## config.mk

```make
export PLATFORM = asap7
export DESIGN_NAME = adder_pipe_flat
export DESIGN_NICKNAME = d
export VERILOG_FILES = /design/src/rtl/adder_pipe_if.sv /design/src/rtl/adder_pipe.sv /design/src/flat_wrapper.sv
export SDC_FILE = /design/constraint.sdc
export NUM_CORES = 1
export LEC_CHECK = 0
export BUFFER_PORTS_ARGS = -buffer_cell BUFx3_ASAP7_75t_R
export CAP_MARGIN = 20
export CORE_ASPECT_RATIO = 0.7
export CORE_MARGIN = 2.5
export CORE_UTILIZATION = 35
export CORNER = WC
export CTS_CLUSTER_DIAMETER = 25
export CTS_CLUSTER_SIZE = 8
export DETAILED_ROUTE_END_ITERATION = 10
export SLEW_MARGIN = 20
export SYNTH_ARGS = -nofsm -noshare
export SYNTH_HDL_FRONTEND = slang
export SYNTH_SLANG_ARGS = --single-unit
```

## constraint.sdc

```tcl
# times in ps, capacitances in fF
create_clock -name clk -period 517 [get_ports clk]
set_input_delay 77.55 -clock clk [delete_from_list [all_inputs] [get_ports clk]]
set_output_delay 77.55 -clock clk [all_outputs]
set_load 1 [all_outputs]
```

## src/rtl/adder_pipe_if.sv

```systemverilog
// Operand and result valid/ready channels of the pipelined adder/subtractor.
// The producer/consumer side takes the master modport and the adder takes the slave modport.
interface adder_pipe_if #(
   parameter int WIDTH = 16
);
   logic             inValid;
   logic             inReady;
   logic             sub;
   logic [WIDTH-1:0] dataA;
   logic [WIDTH-1:0] dataB;
   logic             outValid;
   logic             outReady;
   logic [WIDTH-1:0] sum;
   logic             carry;
   logic             overflow;

   modport master (
      output inValid, sub, dataA, dataB, outReady,
      input  inReady, outValid, sum, carry, overflow
   );

   modport slave (
      input  inValid, sub, dataA, dataB, outReady,
      output inReady, outValid, sum, carry, overflow
   );
endinterface

```

## src/rtl/adder_pipe.sv

```systemverilog
// Carry-segmented pipelined adder/subtractor: one SEG-bit slice of the carry chain per stage,
// with a single global stall so every stage shifts or holds together.
module adder_pipe #(
   parameter int WIDTH = 16,
   parameter int SEG   = 4
) (
   input logic         clk,
   input logic         rst,
   adder_pipe_if.slave bus
);
   localparam int NSEG = WIDTH / SEG;

   if (WIDTH % SEG != 0) begin : gBadParams
      $error("adder_pipe: WIDTH (%0d) must be a multiple of SEG (%0d)", WIDTH, SEG);
   end

   logic             advance;
   logic [WIDTH-1:0] bIn;

   // Stage k registers; partial sum holds bits below (k+1)*SEG, operands ride along for later slices.
   logic             vld  [NSEG];
   logic [WIDTH-1:0] pSum [NSEG];
   logic             cry  [NSEG];
   logic [WIDTH-1:0] opA  [NSEG];
   logic [WIDTH-1:0] opB  [NSEG];
   logic             ovfReg;

   logic             prevVld [NSEG];
   logic [WIDTH-1:0] prevSum [NSEG];
   logic             prevCin [NSEG];
   logic [WIDTH-1:0] prevA   [NSEG];
   logic [WIDTH-1:0] prevB   [NSEG];
   logic [WIDTH-1:0] nextSum [NSEG];
   logic             segCout [NSEG];
   logic             nextOvf;

   assign bIn          = bus.sub ? ~bus.dataB : bus.dataB;
   assign advance      = !vld[NSEG-1] || bus.outReady;
   assign bus.inReady  = advance;
   assign bus.outValid = vld[NSEG-1];
   assign bus.sum      = pSum[NSEG-1];
   assign bus.carry    = cry[NSEG-1];
   assign bus.overflow = ovfReg;

   // Stage 0 feeds from the port (the subtract +1 enters as its carry-in); later stages feed from their predecessor.
   always_comb begin
      prevVld[0] = bus.inValid;
      prevSum[0] = '0;
      prevCin[0] = bus.sub;
      prevA[0]   = bus.dataA;
      prevB[0]   = bIn;
      for (int k = 1; k < NSEG; k++) begin
         prevVld[k] = vld[k-1];
         prevSum[k] = pSum[k-1];
         prevCin[k] = cry[k-1];
         prevA[k]   = opA[k-1];
         prevB[k]   = opB[k-1];
      end
   end

   always_comb begin
      logic [SEG:0] segRes;
      segRes  = '0;
      nextOvf = 1'b0;
      for (int k = 0; k < NSEG; k++) begin
         segRes = {1'b0, prevA[k][k*SEG +: SEG]} + {1'b0, prevB[k][k*SEG +: SEG]}
                + {{SEG{1'b0}}, prevCin[k]};
         nextSum[k]                = prevSum[k];
         nextSum[k][k*SEG +: SEG]  = segRes[SEG-1:0];
         segCout[k]                = segRes[SEG];
      end
      nextOvf = (prevA[NSEG-1][WIDTH-1] == prevB[NSEG-1][WIDTH-1])
             && (nextSum[NSEG-1][WIDTH-1] != prevA[NSEG-1][WIDTH-1]);
   end

   always_ff @(posedge clk) begin
      if (rst) begin
         for (int k = 0; k < NSEG; k++) begin
            vld[k]  <= 1'b0;
            pSum[k] <= '0;
            cry[k]  <= 1'b0;
            opA[k]  <= '0;
            opB[k]  <= '0;
         end
         ovfReg <= 1'b0;
      end else if (advance) begin
         for (int k = 0; k < NSEG; k++) begin
            vld[k]  <= prevVld[k];
            pSum[k] <= nextSum[k];
            cry[k]  <= segCout[k];
            opA[k]  <= prevA[k];
            opB[k]  <= prevB[k];
         end
         ovfReg <= nextOvf;
      end
   end
endmodule

```

## src/flat_wrapper.sv

```systemverilog
// flat-port wrapper written by rule: the top's interface ports become plain ports
module adder_pipe_flat 
#(
   parameter int WIDTH = 16,
   parameter int SEG   = 4
)
  (clk, rst, bus_inValid, bus_sub, bus_dataA, bus_dataB, bus_outReady, bus_inReady, bus_outValid, bus_sum, bus_carry, bus_overflow);
  adder_pipe_if #(.WIDTH(WIDTH)) bus_i ();
  input logic clk;
  input logic rst;
  input wire logic [$bits(bus_i.inValid)-1:0] bus_inValid;
  input wire logic [$bits(bus_i.sub)-1:0] bus_sub;
  input wire logic [$bits(bus_i.dataA)-1:0] bus_dataA;
  input wire logic [$bits(bus_i.dataB)-1:0] bus_dataB;
  input wire logic [$bits(bus_i.outReady)-1:0] bus_outReady;
  output wire logic [$bits(bus_i.inReady)-1:0] bus_inReady;
  output wire logic [$bits(bus_i.outValid)-1:0] bus_outValid;
  output wire logic [$bits(bus_i.sum)-1:0] bus_sum;
  output wire logic [$bits(bus_i.carry)-1:0] bus_carry;
  output wire logic [$bits(bus_i.overflow)-1:0] bus_overflow;
  assign bus_i.inValid = bus_inValid;
  assign bus_i.sub = bus_sub;
  assign bus_i.dataA = bus_dataA;
  assign bus_i.dataB = bus_dataB;
  assign bus_i.outReady = bus_outReady;
  assign bus_inReady = bus_i.inReady;
  assign bus_outValid = bus_i.outValid;
  assign bus_sum = bus_i.sum;
  assign bus_carry = bus_i.carry;
  assign bus_overflow = bus_i.overflow;
  adder_pipe #(.WIDTH(WIDTH), .SEG(SEG)) u_core (.clk(clk), .rst(rst), .bus(bus_i));
endmodule
```

==> summary by stage, run 1 <==
CTS
In this run the number of H-tree levels came out at 3. The clock root buffer is BUFx4_ASAP7_75t_R. TritonCTS created 9 clock buffers.

TritonCTS built the clock tree. The clock insertion delay at the later pin of the skew report is 96 ps. Clock-pin slew was measured on the worst setup and hold paths at 42 ps. The largest buffer count on any clock path is 2.

The clock drives 97 sinks. The post-CTS setup-driven buffer insertion count is 0.

Finish
The cell area after layout is 70.5 sq um. Relative to the synthesized area, the layout overhead comes to 2.29%. After filler insertion, the fill cell instance count of the layout stands at 900. The share of post-route cells with drive strength above 1 is 44.4%. The total inserted antenna cells is 0. At the end of the flow, the number of nets in the layout was 536.

Min path
The kind of path behind the tightest hold check is in2reg. The source of the worst hold timing path is rst. Along the worst hold path, the cell count comes to 3. The end of the worst hold path is u_core.vld[0][3].

Timing
The count of endpoints failing hold in the final timing report is 0. The clock skew after layout is 6.80 ps. The number of max-slew violations in the final report is 0. The final period utilization is 88.6%.

The setup TNS is 0 ps. The final setup violation count is 0. For the pin with the worst max-slew slack, the measured transition is 234 ps.

The post-route worst setup slack is 58.7 ps. Setup repair after global routing left no endpoint under its margin. Based on the critical path, the design can be clocked at up to 2.18 GHz. The worst path in the final design needs a cycle of 458 ps, including I/O delays and setup. Headroom to the max-slew limit came out at 26.9%.

Yosys
In the synthesized netlist, the number of instances is 536. The share of synthesized cell area in full adder, half adder and majority cells is 4.38%. In the post-synthesis netlist, the biggest area contributors are DFFHQNx1_ASAP7_75t_R, OA211x2_ASAP7_75t_R, BUFx2_ASAP7_75t_R, NAND2x1_ASAP7_75t_R, INVx1_ASAP7_75t_R. In this run the cell area of the synthesized design comes to 68.9 sq um. The synthesized design contains 97 register bits. For this run, the number of Yosys warnings is 1.

For this run, the register share of the synthesized area comes to 41.1%. The XOR/XNOR share of the synthesized area is 6.05%. The top cell type's share of synthesized area is 41.1%.

By count the netlist is led by BUFx2_ASAP7_75t_R, DFFHQNx1_ASAP7_75t_R, OA211x2_ASAP7_75t_R. The mean post-synth cell area is 0.129 sq um. Of all cell types, the one taking the most synthesized area is DFFHQNx1_ASAP7_75t_R. The synthesized net count is 582. The most used flip-flop cell after synthesis is DFFHQNx1_ASAP7_75t_R. The largest family of logic cells by synthesized area is compound AO/OA/AOI/OAI gates.

The distinct cell type count after synthesis is 27. The post-synthesis async set-or-reset flop share is 0%. BUFx2_ASAP7_75t_R is the most common cell in the netlist. The compound-gate portion of the synthesized area is 19.1%.

Summing the areas of all and, or, nand and nor instances in the mapped netlist gives 12.2% of the synthesized area.

Setup path
The worst setup path is launched from a flop. In this run the critical register-to-register path is captured at u_core.pSum[0][23]. The required time of the worst setup path is 439 ps. The worst register-to-register path begins at u_core.opB[0][4]. STA classifies the critical path endpoint as an output pin. In this run the worst path has a maximum fanout of 65. The critical path data arrival time is 381 ps. The worst setup path is of the reg2out kind. The cell depth of the worst flop-to-flop path is 8. The register-to-register setup slack is 80 ps.

Power
The static power due to leakage is 848 nW. The cell area power density is 5490 nW/um^2. The highest ir drop seen on vdd is 2500 uV.

Global routing
The total overflow reported by the global router is 0. The M4 usage in global routing is 2.49%. Global routing used 3.77% of the available tracks across all layers. Entering global routing, the biggest net connects 85 pins. The M2 track demand over resource is 9.20%. The routing usage on M3 is 5.76%. The first-pass GRT wire length is 1.79 mm. The via count of the first global-routing pass is 3,395. The busiest layer in global routing is M2.

Detailed routing
Summing over every cut layer, the via total after detailed routing is 3,780. Using the TritonRoute via totals, the vias-per-cell ratio works out to 6.53. In the routed design, unresolved DRC markers number 0.

The pre-antenna-repair detailed-routing pass consisted of 4 iterations. After detailed routing, the average wire length per cell comes to 1.93 microns. The detailed router put a total of 508 microns of wire on M2. For this block, the initial DRC count from the detailed router was 185. The post-route antenna net violation count is 0. The wire length on M4 is 119 microns.

Wire segments on M3 add up to 449 microns in the final route. Wires add up to 1.12 mm.

Floorplan
After floorplanning, the core was divided into 42 placement rows. From left edge to right edge, the die measures 21.8 microns. The die covers 364 sq um. In this run the vertical extent of the chip is 16.7 microns. During I/O placement, the number of pins put on the boundary was 57. The total area inside the core boundary comes to 189 sq um. Once the floorplan was initialized, standard cells occupied 36.4% of the core.

Placement
OpenSTA, run right after detailed placement, puts the worst setup slack at 84.1 ps. Detailed placement finished with a half-perimeter wire length of 819 microns. The placed instances occupy a cell area of 68.0 sq um. The congestion estimate from routability-driven global placement came to 0.524. The count of buffers added on input and output ports is 56.

Job
Max-cap violations in this run came to 0.

Outcome
The run finished with clean final reports.
[cell usage in the layout (no fill, tap or decap), drive strengths merged, types with 2 or more instances in the layout]
cell / Yosys / final
DFFHQN: 97 / 97
OA211: 88 / 88
NAND2: 82 / 82
INV: 71 / 74
BUF: 118 / 74
XNOR2: 14 / 14
XOR2: 12 / 12
MAJ: 9 / 9
FA: 9 / 9
OR2: 8 / 8
OA21: 6 / 6
AO21: 4 / 4
OAI22: 4 / 4
AOI21: 3 / 3
OR3: 2 / 2
AO221: 2 / 2
[routing by layer]
layer	part of all wire, %	up-vias
M7	0	-
M6	0	0
M5	3.8	2
M4	11	32
M3	40	150
M2	45	2059
M1	-	1537
[final cells by class]
| class | instances | area, sq um | share of cell area [%] |
|---|---|---|---|
| Clock buffer | 13 | 2.07 | 2.94 |
| Clock inverter | 3 | 0.292 | 0.414 |
| Inverter | 71 | 3.19 | 4.53 |
| Multi-Input combinational cell | 250 | 28.7 | 40.7 |
| Sequential cell | 97 | 28.3 | 40.1 |
| Tap cell | 84 | 2.45 | 3.48 |
| Timing Repair Buffer | 61 | 5.47 | 7.76 |
[report_power, final]
group	internal [mW]	switching (mW)
registers	0.192	0.00815
clock network	0.0656	0.0593
logic	0.0364	0.0249
total	0.294	0.0924
[logic make-up after synthesis]
logic type               after synthesis
buffers and inverters                189
AO/OA/AOI/OAI                        111
flip-flops                            97
AND/OR/NAND/NOR                       95
XOR/XNOR                              26
adder cells (fa/ha/maj)               18
[timing repair]
item | 4_1_cts | 5_1_grt
gates resized for setup | 0 | 0
endpoints found under the hold margin | 2 | 0
hold buffers | 1 | 0
[registers in the layout, summed over array words and instances (netlist names)]
signal / count
u_core.opB: 24
u_core.vld: 4
u_core.pSum: 40
u_core.cry: 4
u_core.bus.overflow: 1
u_core.opA: 24
[worst max path at each step]
stage	from	end	slack [ps]	cells past startpoint
finish	u_core.vld[0][3]	bus_inReady	59	3
detailed placement	u_core.opB[0][4]	u_core.pSum[0][23]	84	8
floorplan	u_core.opB[0][4]	u_core.pSum[0][23]	77	9
global placement	u_core.opB[0][4]	u_core.pSum[0][23]	89	8
CTS	u_core.vld[0][3]	bus_inReady	56	3
global route	u_core.vld[0][3]	bus_inReady	37	3
[critical path: stages, from the launching register on]
cell,delay (ps)
DFFHQNx1_ASAP7_75t_R,103
NOR2x2_ASAP7_75t_R,35
INVx5_ASAP7_75t_R,77
BUFx3_ASAP7_75t_R,58
[through the flow]
step / total power, mW / hold slack (ps) / util [%] / cells
after floorplan: 0.267 / 68.9 / - / 536
after global placement: 0.269 / 77.9 / 35.9 / 562
after detailed placement: 0.270 / 78.9 / 35.9 / 562
after CTS: 0.390 / 20.1 / 37.2 / 579
after global routing: 0.399 / 14.7 / 37.2 / 579
final: 0.387 / 22.3 / 37.2 / 579
Power figures use the tool's default switching activity.
==> run 2, diff against run 1 <==
CORE_MARGIN = default   (was 2.5)
CORE_UTILIZATION = 50   (was 35)
PLACE_DENSITY = 0.71   (was default)
==> summary by stage, run 2 (synthesis results as in run 1) <==
Setup path
The type of the worst setup path is reg2out (unchanged). The maximum fanout along the worst path is 70 (was 65). The largest stage delay on the critical path is 104 ps (was 103 ps). The cell depth of the worst flop-to-flop path is 8 (unchanged). The required time of the worst setup path is 439 ps (about the same).

The type of element launching the critical path is a flop (unchanged). Worst-path cell chain: NOR2x2 > INVx5 > BUFx3 (unchanged). The critical path data arrival time is 377 ps (was 381 ps). The endpoint kind of the worst setup timing path is an output pin (unchanged).

The cell type of the slowest stage on the worst timing path was DFFHQNx1_ASAP7_75t_R (unchanged).

Placement
The placer congestion estimate came to 0.534 (was 0.524). The count of port buffers added during placement is 56 (unchanged). The detailed placer's ending HPWL is 663 microns (was 819 microns).

The pre-CTS setup slack is 85.2 ps (was 84.1 ps). The total placed cells including tap cells is 550 (was 562).

Finish
Largest regs: u_core.pSum: 40 flops, u_core.opA: 24 flops, u_core.opB: 24 flops (unchanged). The most common cell after layout, fill and taps aside is DFFHQNx1_ASAP7_75t_R (unchanged). The area growth from synthesis to layout is 1.44% (was 2.29%). The final cell count without fillers is 567 (was 579). The share of post-route cells with drive strength above 1 was 44.4% (unchanged). The number of nets in the finished design is 536 (unchanged). The register with the most flip-flops was u_core.pSum (unchanged). The layout filler cell count is 688 (was 900).

Commonest non-fill, non-tap cells in the layout: DFFHQNx1_ASAP7_75t_R, OA211x2_ASAP7_75t_R, NAND2x1_ASAP7_75t_R (unchanged). The total inserted antenna cells is 0 (unchanged). The flip-flop count of the largest register after layout is 40 (unchanged).

Timing
The transition time of the tightest slew-check pin is 234 ps (about the same). The minimum clock period after layout is 454 ps (was 458 ps). The setup TNS was 0 ps (unchanged). Setup repair after global routing missed its margin: false (unchanged). The final setup violation count came to 0 (unchanged). The maximum clock rate is 2.20 GHz (was 2.18 GHz). The worst slack on hold paths was 20.2 ps (was 22.3 ps). The worst slew margin relative to its limit came to 26.8% (was 26.9%). The clock skew after layout is 6.65 ps (was 6.80 ps). The final period utilization is 87.8% (was 88.6%). The post-route worst setup slack was 62.8 ps (was 58.7 ps). The count of endpoints failing hold in the final timing report is 0 (unchanged). The number of max-slew violations in the final report is 0 (unchanged).

Power
The switching share of power is 23.6% (was 23.9%). The overall power of the completed layout is 377 uW (was 387 uW). The highest ir drop seen on vdd is 1700 uV (was 2500 uV).

The static power due to leakage is 842 nW (was 848 nW). The relative contribution of the clock network to total power is 30.6% (was 32.3%). The cell area power density is 5400 nW/um^2 (was 5490 nW/um^2). The relative contribution of sequential cells to total power is 53.0% (was 51.7%).

The power share of the combinational group came to 16.4% (was 16.0%). The cell internal power dissipation is 287 uW (was 294 uW). The power dissipated by switching net loads is 89.2 uW (was 92.4 uW).

CTS
The clock insertion delay at the later pin of the skew report came to 96 ps (about the same). The TritonCTS clock tree was built (unchanged). The clock sink count was 97 (unchanged). The clock transition at the registers of the reported paths was 43 ps (was 42 ps).

The post-CTS setup-driven buffer insertion count was 0 (unchanged). The clock root buffer was BUFx4_ASAP7_75t_R (unchanged). The count of cells resized by post-cts repair is 0 (unchanged).

The number of buffers inserted for hold repair after clock tree synthesis is 1 (unchanged). The total clock buffers created by CTS came to 9 (unchanged). The largest buffer count on any clock path is 2 (unchanged). The number of levels the H-tree was split into is 3 (unchanged).

Global routing
The via count of the first global-routing pass came to 3,506 (was 3,395). The overall global routing resource usage is 6.38% (was 3.77%). The maximum number of pins on one net before global-route repair is 85 (unchanged).

The first-pass GRT wire length came to 1.59 mm (was 1.79 mm). The total overflow reported by the global router is 0 (unchanged).

Outcome
Run status: completed (unchanged).

Min path
The kind of path behind the tightest hold check is in2reg (unchanged). The number of stages on the worst hold path is 3 (unchanged).

Floorplan
The floorplan die area is 189 sq um (was 364 sq um). The vertical extent of the die is 11.8 microns (was 16.7 microns). The width of the chip came to 16.0 microns (was 21.8 microns). The placeable core region is 136 sq um (was 189 sq um). The effective utilization at floorplan is 50.7% (was 36.4%). The boundary pin count is 57 (unchanged). The placement row count is 36 (was 42).

Detailed routing
The final wirelength was 962 microns (was 1.12 mm). The routed wire length on M3 is 424 microns (was 449 microns). The wire length on M4 is 67 microns (was 119 microns). The post-detailed-route wirelength per cell was 1.70 microns (was 1.93 microns). The count of routing violations after the opening detailed-route iteration is 119 (was 185). The number of vias after detailed routing is 3,762 (was 3,780). The post-route antenna net violation count is 0 (unchanged). The M2 wire length was 436 microns (was 508 microns). The number of detailed-routing iterations run before antenna repair is 2 (was 4). The average vias per placed instance came to 6.63 (was 6.53). The number of remaining DRC errors is 0 (unchanged).

Job
The max-cap check violation count is 0 (unchanged).
run 2: cell types whose count changed in the layout (fill, tap and decap cells not counted), sizes merged:
cell,delta
BUF,+1
INV,-1
run 2: critical path, delay by kind of cell, from the launching register on:
kind,cells,cell delay [ps]
buf+inv,2,138
simple gates,1,36
flops,1,104
run 2: per-layer routing:
metal | up-vias | GRT usage [%] | share of wire [%]
M1 | 1537 | - | -
M2 | 2033 | 15.2 | 45
M3 | 154 | 11.5 | 44
M4 | 38 | 2.86 | 7.0
M5 | 0 | 1.90 | 3.5
M6 | 0 | 0 | 0
M7 | - | 0 | 0
run 2: area by class of cell:
| type | instances | area, sq um | area share [%] |
|---|---|---|---|
| tap | 72 | 2.10 | 3.01 |
| sequential | 97 | 28.3 | 40.5 |
| clock buffer | 14 | 2.00 | 2.86 |
| multi-input combinational | 250 | 28.7 | 41.1 |
| inverter | 71 | 3.19 | 4.57 |
| timing repair buffer | 61 | 5.45 | 7.80 |
| clock inverter | 2 | 0.146 | 0.209 |
run 2: through the flow:
step	utilization [%]	area [sq um]
4_1_cts	51.4	69.9
3_5_place_dp	49.8	67.7
3_3_place_gp	49.8	67.7
2_1_floorplan	-	68.9
6_report	51.4	69.9
5_1_grt	51.4	69.9
run 2: power by group through the flow:
| stage | Clock [mW] | Combinational, mW | Sequential [mW] |
|---|---|---|---|
| 2_1_floorplan | 0 | 0.0605 | 0.206 |
| 3_3_place_gp | 0 | 0.0612 | 0.207 |
| 3_5_place_dp | 0 | 0.0618 | 0.207 |
| 4_1_cts | 0.116 | 0.0621 | 0.200 |
| 5_1_grt | 0.121 | 0.0651 | 0.201 |
| 6_report | 0.115 | 0.0617 | 0.200 |
run 2: path summary, 6_finish.rpt:
check / from / endpoint / slack (ps)
max: u_core.vld[0][3] / bus_inReady / 63
min: rst / u_core.vld[0][3] / 20
max reg2reg: u_core.opB[0][4] / u_core.pSum[0][23] / 82
min reg2reg: u_core.pSum[0][62] / u_core.pSum[0][62] / 78
==> run 3, diff against run 2 <==
CORE_UTILIZATION = 33   (was 50)
PLACE_DENSITY = default   (was 0.71)
==> summary by stage, run 3 (synthesis results as in run 1) <==
Timing
The final period utilization is 86.6% (was 87.8%). Setup repair after global routing missed its margin: false (unchanged). The clock skew after layout is 7.41 ps (was 6.65 ps). The final setup violation count is 0 (unchanged). The number of max-slew violations in the final report is 0 (unchanged). The maximum clock rate is 2.23 GHz (was 2.20 GHz). The transition time of the tightest slew-check pin was 219 ps (was 234 ps). The count of endpoints failing hold in the final timing report is 0 (unchanged). The worst slew margin relative to its limit came to 31.6% (was 26.8%). The post-route worst setup slack is 69.4 ps (was 62.8 ps).

The setup TNS is 0 ps (unchanged). The minimum clock period after layout is 448 ps (was 454 ps).

Finish
The area growth from synthesis to layout is 3.70% (was 1.44%). The register with the most flip-flops is u_core.pSum (unchanged). The share of post-route cells with drive strength above 1 is 44.6% (was 44.4%). Largest regs: u_core.pSum: 40 flops, u_core.opA: 24 flops, u_core.opB: 24 flops (unchanged). The flip-flop count of the largest register after layout is 40 (unchanged).

The layout filler cell count came to 931 (was 688). The most common cell after layout, fill and taps aside is DFFHQNx1_ASAP7_75t_R (unchanged). Commonest non-fill, non-tap cells in the layout: DFFHQNx1_ASAP7_75t_R, OA211x2_ASAP7_75t_R, NAND2x1_ASAP7_75t_R (unchanged). The total inserted antenna cells is 0 (unchanged).

The number of nets in the finished design is 538 (was 536).

Detailed routing
The number of remaining DRC errors is 0 (unchanged). The post-detailed-route wirelength per cell is 1.79 microns (was 1.70 microns). The final wirelength was 1.05 mm (was 962 microns). The number of detailed-routing iterations run before antenna repair is 4 (was 2).

The wire length on M4 came to 83 microns (was 67 microns). The post-route antenna net violation count is 0 (unchanged). The routed wire length on M3 is 442 microns (was 424 microns). The number of vias after detailed routing is 3,770 (was 3,762). The M2 wire length is 495 microns (was 436 microns).

The count of routing violations after the opening detailed-route iteration was 121 (was 119). The average vias per placed instance came to 6.46 (was 6.63).

Floorplan
The placeable core region came to 205 sq um (was 136 sq um). The vertical extent of the die is 14.1 microns (was 11.8 microns). The placement row count is 44 (was 36). The width of the chip was 19.3 microns (was 16.0 microns).

The effective utilization at floorplan is 33.7% (was 50.7%). The floorplan die area is 271 sq um (was 189 sq um). The boundary pin count is 57 (unchanged).

Global routing
The maximum number of pins on one net before global-route repair is 85 (unchanged). The total overflow reported by the global router was 0 (unchanged). The overall global routing resource usage is 4.90% (was 6.38%). The via count of the first global-routing pass is 3,436 (was 3,506). The first-pass GRT wire length is 1.71 mm (was 1.59 mm).

Placement
The pre-CTS setup slack is 84.2 ps (was 85.2 ps). The detailed placer's ending HPWL is 753 microns (was 663 microns). The count of port buffers added during placement came to 56 (unchanged).

The placer congestion estimate is 0.536 (was 0.534).

Min path
The kind of path behind the tightest hold check is in2reg (unchanged).

Power
The highest ir drop seen on vdd is 1480 uV (was 1700 uV). The cell area power density is 5570 nW/um^2 (was 5400 nW/um^2). The static power due to leakage is 888 nW (was 842 nW).

Setup path
The critical path data arrival time is 370 ps (was 377 ps). The type of element launching the critical path is a flop (unchanged). The required time of the worst setup path is 439 ps (about the same). The type of the worst setup path is reg2out (unchanged).

The maximum fanout along the worst path is 60 (was 70). The endpoint kind of the worst setup timing path was an output pin (unchanged).

CTS
The post-CTS setup-driven buffer insertion count is 0 (unchanged). The clock insertion delay at the later pin of the skew report is 95 ps (was 96 ps). The clock transition at the registers of the reported paths is 43 ps (about the same). The clock root buffer is BUFx4_ASAP7_75t_R (unchanged). The TritonCTS clock tree is built (unchanged). The number of levels the H-tree was split into came to 3 (unchanged). The total clock buffers created by CTS is 9 (unchanged). The largest buffer count on any clock path is 2 (unchanged). The clock sink count came to 97 (unchanged).

Outcome
Run status: completed (unchanged).

Job
The max-cap check violation count is 0 (unchanged).
==> run 3: cell type report <==
| class | instances | area [sq um] | share of cell area (%) |
|---|---|---|---|
| flip-flops and latches | 97 | 28.3 | 39.6 |
| repair buffers | 63 | 6.11 | 8.55 |
| inverters | 71 | 3.19 | 4.47 |
| clock buffers | 14 | 2.51 | 3.51 |
| well taps | 88 | 2.57 | 3.59 |
| multi-input cells | 250 | 28.7 | 40.2 |
| clock inverters | 1 | 0.0729 | 0.102 |
==> run 3: worst paths after layout <==
| check | to | slack (ps) | from | cells after the start |
|---|---|---|---|---|
| min reg2reg | u_core.pSum[0][62] | 81 | u_core.pSum[0][62] | 1 |
| min | u_core.vld[0][3] | 21 | rst | 3 |
| max | bus_inReady | 69 | u_core.vld[0][3] | 3 |
| max reg2reg | u_core.pSum[0][23] | 82 | u_core.opB[0][4] | 8 |
==> run 3: critical path, stage by stage, from the launching register on <==
cell and delay, ps:
DFFHQNx1_ASAP7_75t_R 105, NOR2x2_ASAP7_75t_R 37, INVx5_ASAP7_75t_R 71, BUFx3_ASAP7_75t_R 56
==> run 3: repair_timing <==
action / 4_1_cts / 5_1_grt
hold buffers: 1 / 0
gates resized for setup: 0 / 0
hold endpoints to repair: 1 / 0
==> run 3: power breakdown <==
part,internal (mW),total [mW],switching (mW)
registers,0.192,0.200,0.00802
logic,0.0367,0.0626,0.0253
clock network,0.0785,0.135,0.0569
==> run 3: per-stage QoR <==
stage	hold WS (ps)	instance area (sq um)	util, %	power, mW	instances
detailed placement	81.8	68.1	33.3	0.270	566
CTS	20.6	70.8	34.6	0.400	582
floorplan	68.9	68.9	-	0.267	536
finish	21.5	71.4	34.9	0.398	584
global route	17.7	71.4	34.9	0.409	584
global placement	79.7	68.1	33.3	0.269	566
==> run 3: per-layer routing <==
metal	GRT usage [%]	vias up	share of wire, %
M6	0	0	0
M7	0	-	0
M1	-	1540	-
M4	2.16	30	7.9
M2	12.5	2045	47
M3	8.27	155	42
M5	1.15	0	2.4
